`config.mk`:
```
export PLATFORM = ihp-sg13g2
export DESIGN_NAME = approx_mult_error_monitor_flat
export DESIGN_NICKNAME = d
export VERILOG_FILES = /design/src/rtl/approx_mult_error_monitor_if.sv /design/src/rtl/approx_mult_error_monitor.sv /design/src/flat_wrapper.sv
export SDC_FILE = /design/constraint.sdc
export NUM_CORES = 1
export LEC_CHECK = 0
export BUFFER_PORTS_ARGS = -buffer_cell sg13g2_buf_2
export CORE_MARGIN = 30
export CORE_UTILIZATION = 54
export CTS_CLUSTER_SIZE = 8
export DETAILED_ROUTE_END_ITERATION = 8
export PLACE_DENSITY = 0.76
export SYNTH_ARGS = -nofsm -noshare
export SYNTH_HDL_FRONTEND = slang
export SYNTH_SLANG_ARGS = --single-unit
export TNS_END_PERCENT = 100
```
`constraint.sdc`:
```
create_clock -name clk -period 5.63 [get_ports clk]
set_clock_uncertainty 0.2 [all_clocks]
set_input_delay 0.2815 -clock clk [delete_from_list [all_inputs] [get_ports clk]]
set_output_delay 0.2815 -clock clk [all_outputs]
set_load 0.01 [all_outputs]
```
`src/rtl/approx_mult_error_monitor_if.sv`:
```
// Sample stream between the multiplier under test and the error monitor.
// Handshake: a sample (x, y, z) transfers on a rising clk edge where
// in_valid && in_ready are both high; the source holds x/y/z stable while
// in_valid is high, and in_ready never depends combinationally on in_valid.
interface approx_mult_error_monitor_if #(
   parameter int W = 8
);
   logic             in_valid;
   logic             in_ready;
   logic [W-1:0]     x;
   logic [W-1:0]     y;
   logic [2*W-1:0]   z;

   modport master (output in_valid, output x, output y, output z, input in_ready);
   modport slave  (input in_valid, input x, input y, input z, output in_ready);
endinterface

```
`src/rtl/approx_mult_error_monitor.sv`:
```
// Error-statistics monitor for an 8x8 approximate multiplier. Each accepted
// sample is compared against the exact product in a 2-stage pipeline and
// folded into count / error count / max error / saturating abs-error sum.
module approx_mult_error_monitor #(
   parameter int W     = 8,
   parameter int CNT_W = 16,
   parameter int ACC_W = 32
) (
   input  logic                 clk,
   input  logic                 rst_n,
   input  logic                 start,
   input  logic [CNT_W-1:0]     num_samples,
   approx_mult_error_monitor_if.slave s_if,
   output logic                 busy,
   output logic                 done,
   output logic [CNT_W-1:0]     sample_count,
   output logic [CNT_W-1:0]     err_count,
   output logic [2*W-1:0]       max_err,
   output logic [ACC_W-1:0]     sum_abs_err,
   output logic [1:0]           dbg_state
);

   typedef enum logic [1:0] {
      ST_IDLE  = 2'd0,
      ST_RUN   = 2'd1,
      ST_DRAIN = 2'd2,
      ST_DONE  = 2'd3
   } state_t;

   state_t            r_state;
   state_t            w_next;
   logic [CNT_W-1:0]  r_num;
   logic [CNT_W-1:0]  r_accepted;
   logic              r_zero_pass;   // forces done low for the cycle after a zero-length start

   logic [W-1:0]      r_s1_x;
   logic [W-1:0]      r_s1_y;
   logic [2*W-1:0]    r_s1_z;
   logic              r_s1_valid;
   logic [2*W-1:0]    r_s2_diff;
   logic              r_s2_neq;
   logic              r_s2_valid;

   logic [CNT_W-1:0]  r_sample_count;
   logic [CNT_W-1:0]  r_err_count;
   logic [2*W-1:0]    r_max_err;
   logic [ACC_W-1:0]  r_sum;

   logic              w_start_ok;
   logic              w_more;
   logic              w_xfer;
   logic [CNT_W-1:0]  w_acc_inc;
   logic [2*W-1:0]    w_exact;
   logic signed [2*W:0] w_diff_s;
   logic signed [2*W:0] w_diff_neg;
   logic [2*W-1:0]    w_diff;
   logic [ACC_W:0]    w_sum_ext;

   assign w_start_ok = start && ((r_state == ST_IDLE) || (r_state == ST_DONE));
   assign w_more     = (r_accepted < r_num);
   assign w_xfer     = s_if.in_valid && s_if.in_ready;
   assign w_acc_inc  = r_accepted + CNT_W'(1);

   // Exact product and signed difference; magnitude always fits 2W bits.
   assign w_exact    = {{W{1'b0}}, r_s1_x} * {{W{1'b0}}, r_s1_y};
   assign w_diff_s   = $signed({1'b0, r_s1_z}) - $signed({1'b0, w_exact});
   assign w_diff_neg = -w_diff_s;
   assign w_diff     = w_diff_s[2*W] ? w_diff_neg[2*W-1:0] : w_diff_s[2*W-1:0];

   // One spare bit catches the carry that signals accumulator overflow.
   assign w_sum_ext  = {1'b0, r_sum} + {{(ACC_W+1-2*W){1'b0}}, r_s2_diff};

   // State register.
   always_ff @(posedge clk or negedge rst_n) begin
      if (!rst_n) r_state <= ST_IDLE;
      else        r_state <= w_next;
   end

   // Next-state logic; start is only honoured from IDLE or DONE.
   always_comb begin
      w_next = r_state;
      case (r_state)
         ST_IDLE, ST_DONE: begin
            if (w_start_ok) w_next = (num_samples == '0) ? ST_DONE : ST_RUN;
         end
         ST_RUN: begin
            if (w_xfer && (w_acc_inc == r_num)) w_next = ST_DRAIN;
         end
         ST_DRAIN: begin
            if (!r_s1_valid && !r_s2_valid) w_next = ST_DONE;
         end
         default: w_next = ST_IDLE;
      endcase
   end

   // Outputs decoded from registered state only.
   always_comb begin
      s_if.in_ready = (r_state == ST_RUN) && w_more;
      busy          = (r_state == ST_RUN) || (r_state == ST_DRAIN);
      done          = (r_state == ST_DONE) && !r_zero_pass;
      dbg_state     = r_state;
   end

   // Run bookkeeping: latched length, accepted counter, zero-run marker.
   always_ff @(posedge clk or negedge rst_n) begin
      if (!rst_n) begin
         r_num       <= '0;
         r_accepted  <= '0;
         r_zero_pass <= 1'b0;
      end else begin
         r_zero_pass <= w_start_ok && (num_samples == '0);
         if (w_start_ok) begin
            r_num      <= num_samples;
            r_accepted <= '0;
         end else if (w_xfer) begin
            r_accepted <= w_acc_inc;
         end
      end
   end

   // Pipeline: S1 captures the transfer, S2 holds |z - x*y| and its nonzero flag.
   always_ff @(posedge clk or negedge rst_n) begin
      if (!rst_n) begin
         r_s1_x     <= '0;
         r_s1_y     <= '0;
         r_s1_z     <= '0;
         r_s1_valid <= 1'b0;
         r_s2_diff  <= '0;
         r_s2_neq   <= 1'b0;
         r_s2_valid <= 1'b0;
      end else begin
         r_s1_valid <= w_xfer && !w_start_ok;
         if (w_xfer) begin
            r_s1_x <= s_if.x;
            r_s1_y <= s_if.y;
            r_s1_z <= s_if.z;
         end
         r_s2_valid <= r_s1_valid && !w_start_ok;
         r_s2_diff  <= w_diff;
         r_s2_neq   <= (w_diff != '0);
      end
   end

   // Statistics accumulators; cleared on the edge that accepts a start.
   always_ff @(posedge clk or negedge rst_n) begin
      if (!rst_n) begin
         r_sample_count <= '0;
         r_err_count    <= '0;
         r_max_err      <= '0;
         r_sum          <= '0;
      end else if (w_start_ok) begin
         r_sample_count <= '0;
         r_err_count    <= '0;
         r_max_err      <= '0;
         r_sum          <= '0;
      end else if (r_s2_valid) begin
         r_sample_count <= r_sample_count + CNT_W'(1);
         r_err_count    <= r_err_count + CNT_W'(r_s2_neq);
         if (r_s2_diff > r_max_err) r_max_err <= r_s2_diff;
         r_sum          <= w_sum_ext[ACC_W] ? {ACC_W{1'b1}} : w_sum_ext[ACC_W-1:0];
      end
   end

   assign sample_count = r_sample_count;
   assign err_count    = r_err_count;
   assign max_err      = r_max_err;
   assign sum_abs_err  = r_sum;

endmodule
```
`src/flat_wrapper.sv`:
```
// flat-port wrapper written by rule: the top's interface ports become plain ports
module approx_mult_error_monitor_flat 
#(
   parameter int W     = 8,
   parameter int CNT_W = 16,
   parameter int ACC_W = 32
)
  (clk, rst_n, start, num_samples, busy, done, sample_count, err_count, max_err, sum_abs_err, dbg_state, s_if_in_valid, s_if_x, s_if_y, s_if_z, s_if_in_ready);
  approx_mult_error_monitor_if #(.W(W)) s_if_i ();
  input  logic clk;
  input  logic rst_n;
  input  logic start;
  input  logic [CNT_W-1:0] num_samples;
  output logic busy;
  output logic done;
  output logic [CNT_W-1:0] sample_count;
  output logic [CNT_W-1:0] err_count;
  output logic [2*W-1:0] max_err;
  output logic [ACC_W-1:0] sum_abs_err;
  output logic [1:0] dbg_state;
  input wire logic [$bits(s_if_i.in_valid)-1:0] s_if_in_valid;
  input wire logic [$bits(s_if_i.x)-1:0] s_if_x;
  input wire logic [$bits(s_if_i.y)-1:0] s_if_y;
  input wire logic [$bits(s_if_i.z)-1:0] s_if_z;
  output wire logic [$bits(s_if_i.in_ready)-1:0] s_if_in_ready;
  assign s_if_i.in_valid = s_if_in_valid;
  assign s_if_i.x = s_if_x;
  assign s_if_i.y = s_if_y;
  assign s_if_i.z = s_if_z;
  assign s_if_in_ready = s_if_i.in_ready;
  approx_mult_error_monitor #(.W(W), .CNT_W(CNT_W), .ACC_W(ACC_W)) u_core (.clk(clk), .rst_n(rst_n), .start(start), .num_samples(num_samples), .s_if(s_if_i), .busy(busy), .done(done), .sample_count(sample_count), .err_count(err_count), .max_err(max_err), .sum_abs_err(sum_abs_err), .dbg_state(dbg_state));
endmodule
```
-- Yosys cells after proc, flatten, opt, wreduce, memory -nomap -nowiden
Cells that the tools add are included.
- flip-flop bits (word level): 166
- bits in latches: 0
- memory bits (writable): 0
- ROM bits: 0
- input port bits: 52
- output and inout port bits: 85
- word-level logic and storage cells: 73
- memories: 0
- $add $sub $neg: 6
- multipliers: 1
- divide/modulo/power cells: 0
- order comparisons: 2
- equality and inequality tests: 7
- shift operators: 0
- muxes and demuxes: 18
- bitwise logic cells: 0
- reductions and logical operators: 24
- operator list (cell ; count):
    $mux W16 ; 10
    $mux W32 ; 3
    $add A32 B16 Y33 ; 1
    $add A16 B1 Y16 const B ; 2
    $sub A16 B16 Y17 ; 1
    $add A16 B1 Y16 ; 1
    $eq A16 B16 Y1 ; 1
    $gt A16 B16 Y1 ; 1
    $logic_not A16 Y1 ; 1
    $lt A16 B16 Y1 ; 1
    $mul A8 B8 Y16 ; 1
    $neg A16 Y16 ; 1
    $reduce_bool A16 Y1 ; 1
    $logic_and A1 B1 Y1 ; 9
    $mux W2 ; 4
    $ne A2 B1 Y1 const B ; 3
    $pmux W2 S3 ; 1
    $reduce_bool A2 Y1 ; 3
    $eq A2 B2 Y1 const B ; 2
    $logic_not A1 Y1 ; 4
    $reduce_and A3 Y1 ; 1
    $eq A2 B1 Y1 const B ; 1
    $logic_not A2 Y1 ; 1
    $logic_or A1 B1 Y1 ; 2
    2 further kinds ; 2

-- Depth between registers and ports, before layout
Gate-level depths: netlist of the first run.
- word-level depth: 6
- gate-level depth with buffers: 25

-- Worst setup path before layout of the first run
No wires, ideal clock.
- path type: register to register
- from: reg u_core.r_s1_y[0]
- to: reg u_core.r_s2_diff[15]
- library setup time: 0.126 ns
- arrival: 2.736 ns
- required time: 5.304 ns
- slack: 2.568 ns
- cell stages (with the launch flop): 26
- buffers on the path: 8
- period minus slack after synthesis: 3.062 ns
- path through: dfrbpq_1 -> buf_4 -> buf_8 -> nand2_2 -> a21o_1 -> a221oi_1 -> xor2_1 -> nand2b_1 -> buf_2 -> buf_2 -> nor3_1 -> nor4_1 -> or3_1 -> buf_4 -> a221oi_1 -> buf_4 -> or4_1 -> a21o_1 -> buf_1 -> mux2_1 -> and2_1 -> buf_2 -> nand2_2 -> a221oi_1 -> o21ai_1 -> xnor2_1
- word-level cells in the longest chain between the ends: 4
- RTL lines (what ; RTL line ; text):
    from (decl) ; approx_mult_error_monitor.sv:37 ; logic [W-1:0] r_s1_y;
    from (signal assigned) ; approx_mult_error_monitor.sv:135 ; r_s1_y <= s_if.y;
    $mul A8 B8 Y16 (*) ; approx_mult_error_monitor.sv:65 ; assign w_exact = {{W{1'b0}}, r_s1_x} * {{W{1'b0}}, r_s1_y};
    $sub A16 B16 Y17 (*) ; approx_mult_error_monitor.sv:66 ; assign w_diff_s = $signed({1'b0, r_s1_z}) - $signed({1'b0, w_exact});
    $neg A16 Y16 ; approx_mult_error_monitor.sv:67 ; assign w_diff_neg = -w_diff_s;
    $mux W16 (*) ; approx_mult_error_monitor.sv:68 ; assign w_diff = w_diff_s[2*W] ? w_diff_neg[2*W-1:0] : w_diff_s[2*W-1:0];
    via u_core.w_diff[15] ; approx_mult_error_monitor.sv:56 ; logic [2*W-1:0] w_diff;
    to (signal assigned) ; approx_mult_error_monitor.sv:139 ; r_s2_diff <= w_diff;
    to (decl) ; approx_mult_error_monitor.sv:40 ; logic [2*W-1:0] r_s2_diff;
Mark *: on every way through the listed nets, which the timed path passes. The rest lies on a longest branch.
A chain may end at the register's enable or synchronous reset.

-- Worst setup path after layout of the first run
- from: reg u_core.r_s1_x[2]
- to: reg u_core.r_s2_diff[1]
- word-level cells in the longest chain between the ends: 3
- RTL lines (what ; RTL line ; text):
    from (decl) ; approx_mult_error_monitor.sv:36 ; logic [W-1:0] r_s1_x;
    from (signal assigned) ; approx_mult_error_monitor.sv:134 ; r_s1_x <= s_if.x;
    $mul A8 B8 Y16 ; approx_mult_error_monitor.sv:65 ;
    $sub A16 B16 Y17 ; approx_mult_error_monitor.sv:66 ;
    $mux W16 ; approx_mult_error_monitor.sv:68 ;
    via u_core.w_diff[1] ; approx_mult_error_monitor.sv:56 ;
The timed path passes the listed nets, and every way through them passes these cells.

==> run metrics, run 1 <==
clock period minus worst slack=3.961 ns; crit path launch type=register; P per Cell Area=257.4 mW/mm^2; WL Metal4=1.361 mm; Syn Area/Cell=13.65 sq um; Clock Latency Late Sink=0.38 ns; Max Transition Viols Final=0; number of tapcells=0; Max Fanout on Critical Path=8; Sink Count=166; Post-Route WL=47.86 mm; drt wl/cell=24.76 um; largest net degree at the start of global routing=17; non-filler instance count after layout=1933; GRT Util Overall=8.358%; Simple-Gate Fraction of Synth Area=25.29%; gr ovfl total=0; synthesized area=0.02429 sq mm; LEAKAGE=1291 nW; status=complete, but fails checks; area delta synth->final=10.51%; failing checks=max-fanout violations; Setup violations, final=0; I/O Buffers=136; initial DRC count=514; commonest cells after routing, fill and taps aside=nand2_1, dfrbpq_1, nor2_1; Initial Utilization=54.21%; endpoint type of the worst setup path=register; Post-Syn Nets=1831; TritonCTS Buffers=49; placed insts=roughly 1800; Routed Antenna Nets=0; Worst IR Drop VDD=13500 uV; Placement Cell Area=0.02447 sq mm; Peak Freq=0.2525 GHz; PnR Total Power=roughly 6.9 mW; max cap viols=0; Synth warnings=1; Finished Cell Area=about 0.027 sq mm; max-fanout violation count=1; Final Util=roughly three fifths; IO Pins=137; Pre-antenna DRT Iters=4; share of cells above drive strength 1=10.29%; Worst Hold Depth=1; Nets=1981; post-synthesis compound-gate area fraction=between 15 and 20%; worst-margin pin slew=0.4548 ns; Worst-path clk slew=0.03 ns; maximum number of buffers from clock root to sink=3; total die area=between 0.07 and 0.08 sq mm; Gate Count Post-Synth=1779; vias per cell=about 6.3; Metal3 Routed Length=approximately 22 mm; die height=272.1 um; Hold Violations, Final=0; H-tree depth=5; WL Metal2=24.81 mm; CP required=5.64 ns; DP Wirelength=36.92 mm; GPL Wtd Cong=between 0.5 and 0.6; XOR/XNOR share of the synthesized area=13.15%; Row Count=56; vias in the first global route=~12000; period utilization=70.35%; vias=between 10000 and 15000; Worst EP arrival=3.97 ns; initial antenna violation count=0; commonest non-fill, non-tap cell in the layout=nand2_1; Rel. slew slack=81.86%; main combinational cell family by area after synthesis=simple AND/OR/NAND/NOR gates; Core ar.=0.04481 sq mm; Die X=about 270 um; register area share after synthesis=33.48%; Yosys cell types=35; Reg2Reg Depth=19; CTS tree=done; critical path type=reg -> reg; TNS Setup=0 ns; number of diodes=0; RSZ-0062 raised after global routing=no; HP Class=reg -> reg; root buffer cell=buf_8; Yosys reg bits=around 170; first-pass GRT wire length=75.59 mm; DRC=0; mux share of post-synthesis cell area=2.988%; post-CTS setup buffers=0
==> Yosys cell counts <==
library cell,number,area [sq um]
nor2_1,152,1103
a21oi_1,108,979.8
or2_1,23,208.7
nor3_1,46,417.3
buf_4,15,217.7
and2_1,58,526.2
nand3_1,37,335.7
nand2_2,8,87.09
and4_1,13,188.7
a22oi_1,26,282.1
a21o_1,39,495.3
buf_8,10,235.9
or4_1,4,58.06
and3_1,19,241.3
a21oi_2,2,29.03
or3_1,8,101.6
o21ai_1,146,1325
nand2_1,200,1452
nand2b_1,50,453.6
xor2_1,73,1060
xnor2_1,147,2134
nand4_1,25,272.2
nor3_2,1,16.33
dfrbpq_1,166,8132
nor4_2,1,21.77
nand3b_1,9,114.3
buf_1,134,972.5
a221oi_1,50,725.8
mux2_1,40,725.8
buf_16,2,90.72
nor2_2,2,21.77
buf_2,35,317.5
nor2b_1,24,217.7
inv_1,78,424.6
nor4_1,28,304.8
==> final timing paths <==
check | start | end | slack [ns]
max | u_core.r_s1_x[2] | u_core.r_s2_diff[1] | 1.67
min | u_core.r_s1_valid | u_core.r_s2_valid | 0.09
max reg2reg | u_core.r_s1_x[2] | u_core.r_s2_diff[1] | 1.67
min reg2reg | u_core.r_s1_valid | u_core.r_s2_valid | 0.09
max in group asynchronous | rst_n | u_core.r_s1_x[2] | 3.70
min in group asynchronous | rst_n | u_core.err_count[3] | 0.31
==> area by class of cell <==
type / count / area, sq um
multi-input cells: 1339 / 13900
fillers: 2392 / 17970
inverters: 78 / 424.6
flip-flops and latches: 166 / 8132
clock buffers: 49 / 1504
repair buffers: 295 / 2850
clock inverters: 6 / 32.66
==> where the power goes <==
group	internal (mW)	total (mW)	switching, mW
Combinational	1.44	3.21	1.77
Sequential	2.15	2.43	0.281
Clock	0.846	1.27	0.424
==> state kept, by name, summed over array words and instances (netlist names), 2 cells and up <==
register             flops
u_core.r_s1_x            8
u_core.r_accepted       16
u_core.r_s2_diff        16
u_core.sample_count     16
u_core.err_count        16
u_core.r_s1_y            8
u_core.dbg_state         2
u_core.r_s1_z           16
u_core.max_err          16
u_core.sum_abs_err      32
u_core.r_num            16
==> what timing repair did <==
item,4_1_cts,5_1_grt
hold buffers,50,1
hold endpoints to repair,53,1
resized for setup,0,0
==> logic make-up after synthesis <==
family                 after synthesis
XOR/XNOR                           220
AO/OA/AOI/OAI                      371
flip-flops                         166
AND/OR/NAND/NOR                    708
buffers and inverters              274
multiplexers                        40
==> worst max-delay path: stages (launching register included) <==
cell	delay, ns
dfrbpq_1	0.24
buf_1	0.20
buf_1	0.21
a22oi_1	0.11
o21ai_1	0.23
a21oi_1	0.10
o21ai_1	0.21
nand4_1	0.19
and4_1	0.15
o21ai_1	0.09
nand2_1	0.22
a221oi_1	0.37
nor4_1	0.14
nor4_2	0.20
nand4_1	0.15
nand2_1	0.15
buf_1	0.18
buf_1	0.19
xnor2_1	0.11
a221oi_1	0.17
==> through the flow <==
step                hold WS [ns]  setup WS, ns
floorplan                0.05568         2.568
global placement         0.07281         1.964
detailed placement       0.06983         1.778
CTS                    0.0002964         1.749
global route              0.1217         1.335
finish                   0.08789         1.669
==> routing by layer <==
layer	part of all wire, %	track usage, %
Metal2	52	20.45
Metal3	45	13.58
Metal5	0.033	0
Metal4	2.8	0.09374
(Power assumes the default switching activity.)
==> inputs of run 2 (changes only) <==
--- a/config.mk
+++ b/config.mk
@@ -10,7 +10,7 @@
 export CORE_UTILIZATION = 54
 export CTS_CLUSTER_SIZE = 8
 export DETAILED_ROUTE_END_ITERATION = 8
-export PLACE_DENSITY = 0.76
+export PLACE_DENSITY = 0.79
 export SYNTH_ARGS = -nofsm -noshare
 export SYNTH_HDL_FRONTEND = slang
 export SYNTH_SLANG_ARGS = --single-unit
==> constraint.sdc (replaced) <==
create_clock -name clk -period 3.63 [get_ports clk]
set_clock_uncertainty 0.2 [all_clocks]
set_input_delay 0.1815 -clock clk [delete_from_list [all_inputs] [get_ports clk]]
set_output_delay 0.1815 -clock clk [all_outputs]
set_load 0.01 [all_outputs]
==> run 2 against run 1 <==
Via count rose by 2.5%. Cell count rose by 2.6%. Sequential share of layout area fell by 0.48 points. Global-route usage barely moved. Sequential power rose by 56%. The flow still finishes with violations (max-fanout violations). Clock power rose by 54%. Clock-buffer cell count did not move. Final area rose by 1.7%. Worst setup slack got worse by 1.4 ns. Critical endpoint is now u_core.r_s2_diff[15]. First-iteration DRC count rose by 52%.
==> run metrics, run 2 (synthesis gave the netlist of run 1 again) <==
maximum number of buffers from clock root to sink=3 (unchanged); TritonCTS Buffers=49 (unchanged); Peak Freq=0.2935 GHz (+16%); H-tree depth=5 (unchanged); HP Class=in -> async; initial DRC count=779 (+52%); GRT Util Overall=8.368% (+0.010 points); Routed Antenna Nets=0 (unchanged); Worst R2R Setup Slack=0.22 ns (-1.45 ns); number of fill cells=2349 (-1.8%); R2R Path Start=u_core.r_s1_x[2]; commonest non-fill, non-tap cell in the layout=nand2_1; vias per cell=6.319 (-0.18%); I/O Buffers=136 (unchanged); Nets=2032 (+2.6%); first-pass GRT wire length=76.05 mm (+0.62%); Setup violations, final=0 (unchanged); status=complete, but fails checks; Final Util=60.91% (+1.0 points); PnR Total Power=10.91 mW (+58%); power share of the clock group=18.0% (-0.4 points); Pre-antenna DRT Iters=5 (+1); endpoint type of the worst setup path=register; Max Transition Viols Final=0 (unchanged); Die X=272.1 um (unchanged); share of cells above drive strength 1=11.54% (+1.2 points); Post-Route WL=48.45 mm (+1.2%); DRC=0 (unchanged); reg-to-reg endpoint=u_core.r_s2_diff[15]; worst setup path startpoint=u_core.r_s1_x[2]; max cap viols=0 (unchanged); vias=12540 (+2.5%); number of diodes=0 (unchanged); initial antenna violation count=0 (unchanged); Reg2Reg Depth=19 (unchanged); WL Metal4=1.995 mm (+47%); crit path launch type=register; area delta synth->final=12.36%; Sink Count=166 (unchanged); failing checks=max-fanout violations; WL Metal2=25.11 mm (+1.2%); sequential share of power=34.7% (-0.5 points); largest net degree at the start of global routing=17 (unchanged); period utilization=93.85% (+24 points); Worst IR Drop VDD=10460 uV (-22%); root buffer cell=buf_8; Core ar.=0.04481 sq mm (unchanged); Worst-path clk slew=0.03 ns (about the same); Metal3 Routed Length=21.30 mm (-1.7%); P per Cell Area=399.6 mW/mm^2 (+55%); clock period minus worst slack=3.407 ns (-0.5537 ns); Logic pwr share=47.4% (+1.0 points); Psw=3.916 mW (+58%); max FFs per register=32 (unchanged); Initial Utilization=54.21% (unchanged); CP required=3.66 ns (-1.98 ns); vias in the first global route=12250 (+1.9%); LEAKAGE=1270 nW (-1.6%); drt wl/cell=24.42 um (-1.4%); switching portion of total power=35.90% (+0.11 points); Hold Slack=0.02198 ns (-0.06591 ns); max-fanout violation count=1 (unchanged); total die area=0.07403 sq mm (unchanged); CTS tree=done; gr ovfl total=0 (unchanged); die height=272.1 um (unchanged); Row Count=56 (unchanged); Clock Latency Late Sink=0.37 ns (about the same); Worst EP arrival=3.44 ns (-0.53 ns); worst-margin pin slew=0.4046 ns (-0.05020 ns); internal power=6.990 mW (+58%); Hold Violations, Final=0 (unchanged); Critical Path Sink=u_core.r_s2_diff[15]; IO Pins=137 (unchanged); number of tapcells=0 (unchanged); commonest cells after routing, fill and taps aside=nand2_1, dfrbpq_1, buf_2; Rel. slew slack=83.86% (+2.0 points); GPL Wtd Cong=0.5139 (-2.2%); critical path type=reg -> reg; Max Fanout on Critical Path=8 (unchanged); DP Wirelength=36.98 mm (+0.15%)
run 2: changes by cell type in the layout (fill, tap and decap cells not counted), moves of 2 or more:
cell      change
dfrbpq_2      +3
buf_2        +19
a21oi_2       +2
a21oi_1       -2
buf_1        +31
dfrbpq_1      -3
run 2: how the worst min path moves through the flow:
stage / depth (start not counted) / start / slack, ns / endpoint
finish: 2 / rst_n / 0.02 / u_core.err_count[4]
global route: 2 / rst_n / 0.02 / u_core.err_count[5]
CTS: 2 / rst_n / 0.009 / u_core.err_count[5]
detailed placement: 1 / u_core.r_s1_valid / 0.07 / u_core.r_s2_valid
global placement: 1 / u_core.r_s1_valid / 0.06 / u_core.r_s2_valid
floorplan: 1 / u_core.r_s1_valid / 0.06 / u_core.r_s2_valid
run 2: final cells by class:
type	count	area, sq um	area share, %
multi-input cells	1339	13920	51.02
flip-flops and latches	166	8138	29.82
repair buffers	346	3270	11.98
clock buffers	49	1504	5.511
inverters	78	424.6	1.556
clock inverters	6	32.66	0.1197
run 2: worst max-delay path, cell delays in order (launching register included):
cell      delay, ns
dfrbpq_2       0.23
buf_2          0.14
buf_1          0.10
nand2_1        0.10
xor2_1         0.15
xnor2_1        0.17
o21ai_1        0.20
a22oi_1        0.13
xnor2_1        0.16
xor2_1         0.19
xnor2_1        0.16
or3_1          0.18
nor4_1         0.20
nor4_2         0.11
and3_1         0.11
o21ai_1        0.21
and4_1         0.21
a221oi_1       0.08
o21ai_1        0.13
xnor2_1        0.11
run 2: timing repair:
item	in CTS	in global routing
endpoints found under the hold margin	62	0
setup endpoints to repair	0	16
setup buffers	0	37
resized for setup	0	15
hold buffers	50	0
run 2: routing by layer:
metal	vias up	share of wire, %	GRT usage, %
Metal1	6488	-	-
Metal2	5624	52	20.65
Metal3	420	44	13.50
Metal4	4	4.1	0.04687
Metal5	-	0.068	0
run 2: through the flow:
| step | TNS, ns | worst slack, ns | instances | cell area, sq um |
|---|---|---|---|---|
| finish | 0 | 0.2232 | 1984 | 27290 |
| floorplan | 0 | 0.5676 | 1779 | 24290 |
| global placement | 0 | 0.2452 | 1842 | 24620 |
| CTS | 0 | 0.03657 | 1947 | 26970 |
| global route | -0.08172 | -0.04244 | 1984 | 27290 |
| detailed placement | 0 | 0.02947 | 1842 | 24620 |
run 2: power by group through the flow:
| stage | combinational, mW | sequential, mW | clock (mW) |
|---|---|---|---|
| after floorplan | 4.13 | 3.62 | 0 |
| after global placement | 4.75 | 3.77 | 0 |
| after detailed placement | 4.91 | 3.79 | 0 |
| after CTS | 4.99 | 3.78 | 1.98 |
| after global routing | 5.72 | 3.84 | 2.06 |
| final | 5.17 | 3.78 | 1.96 |
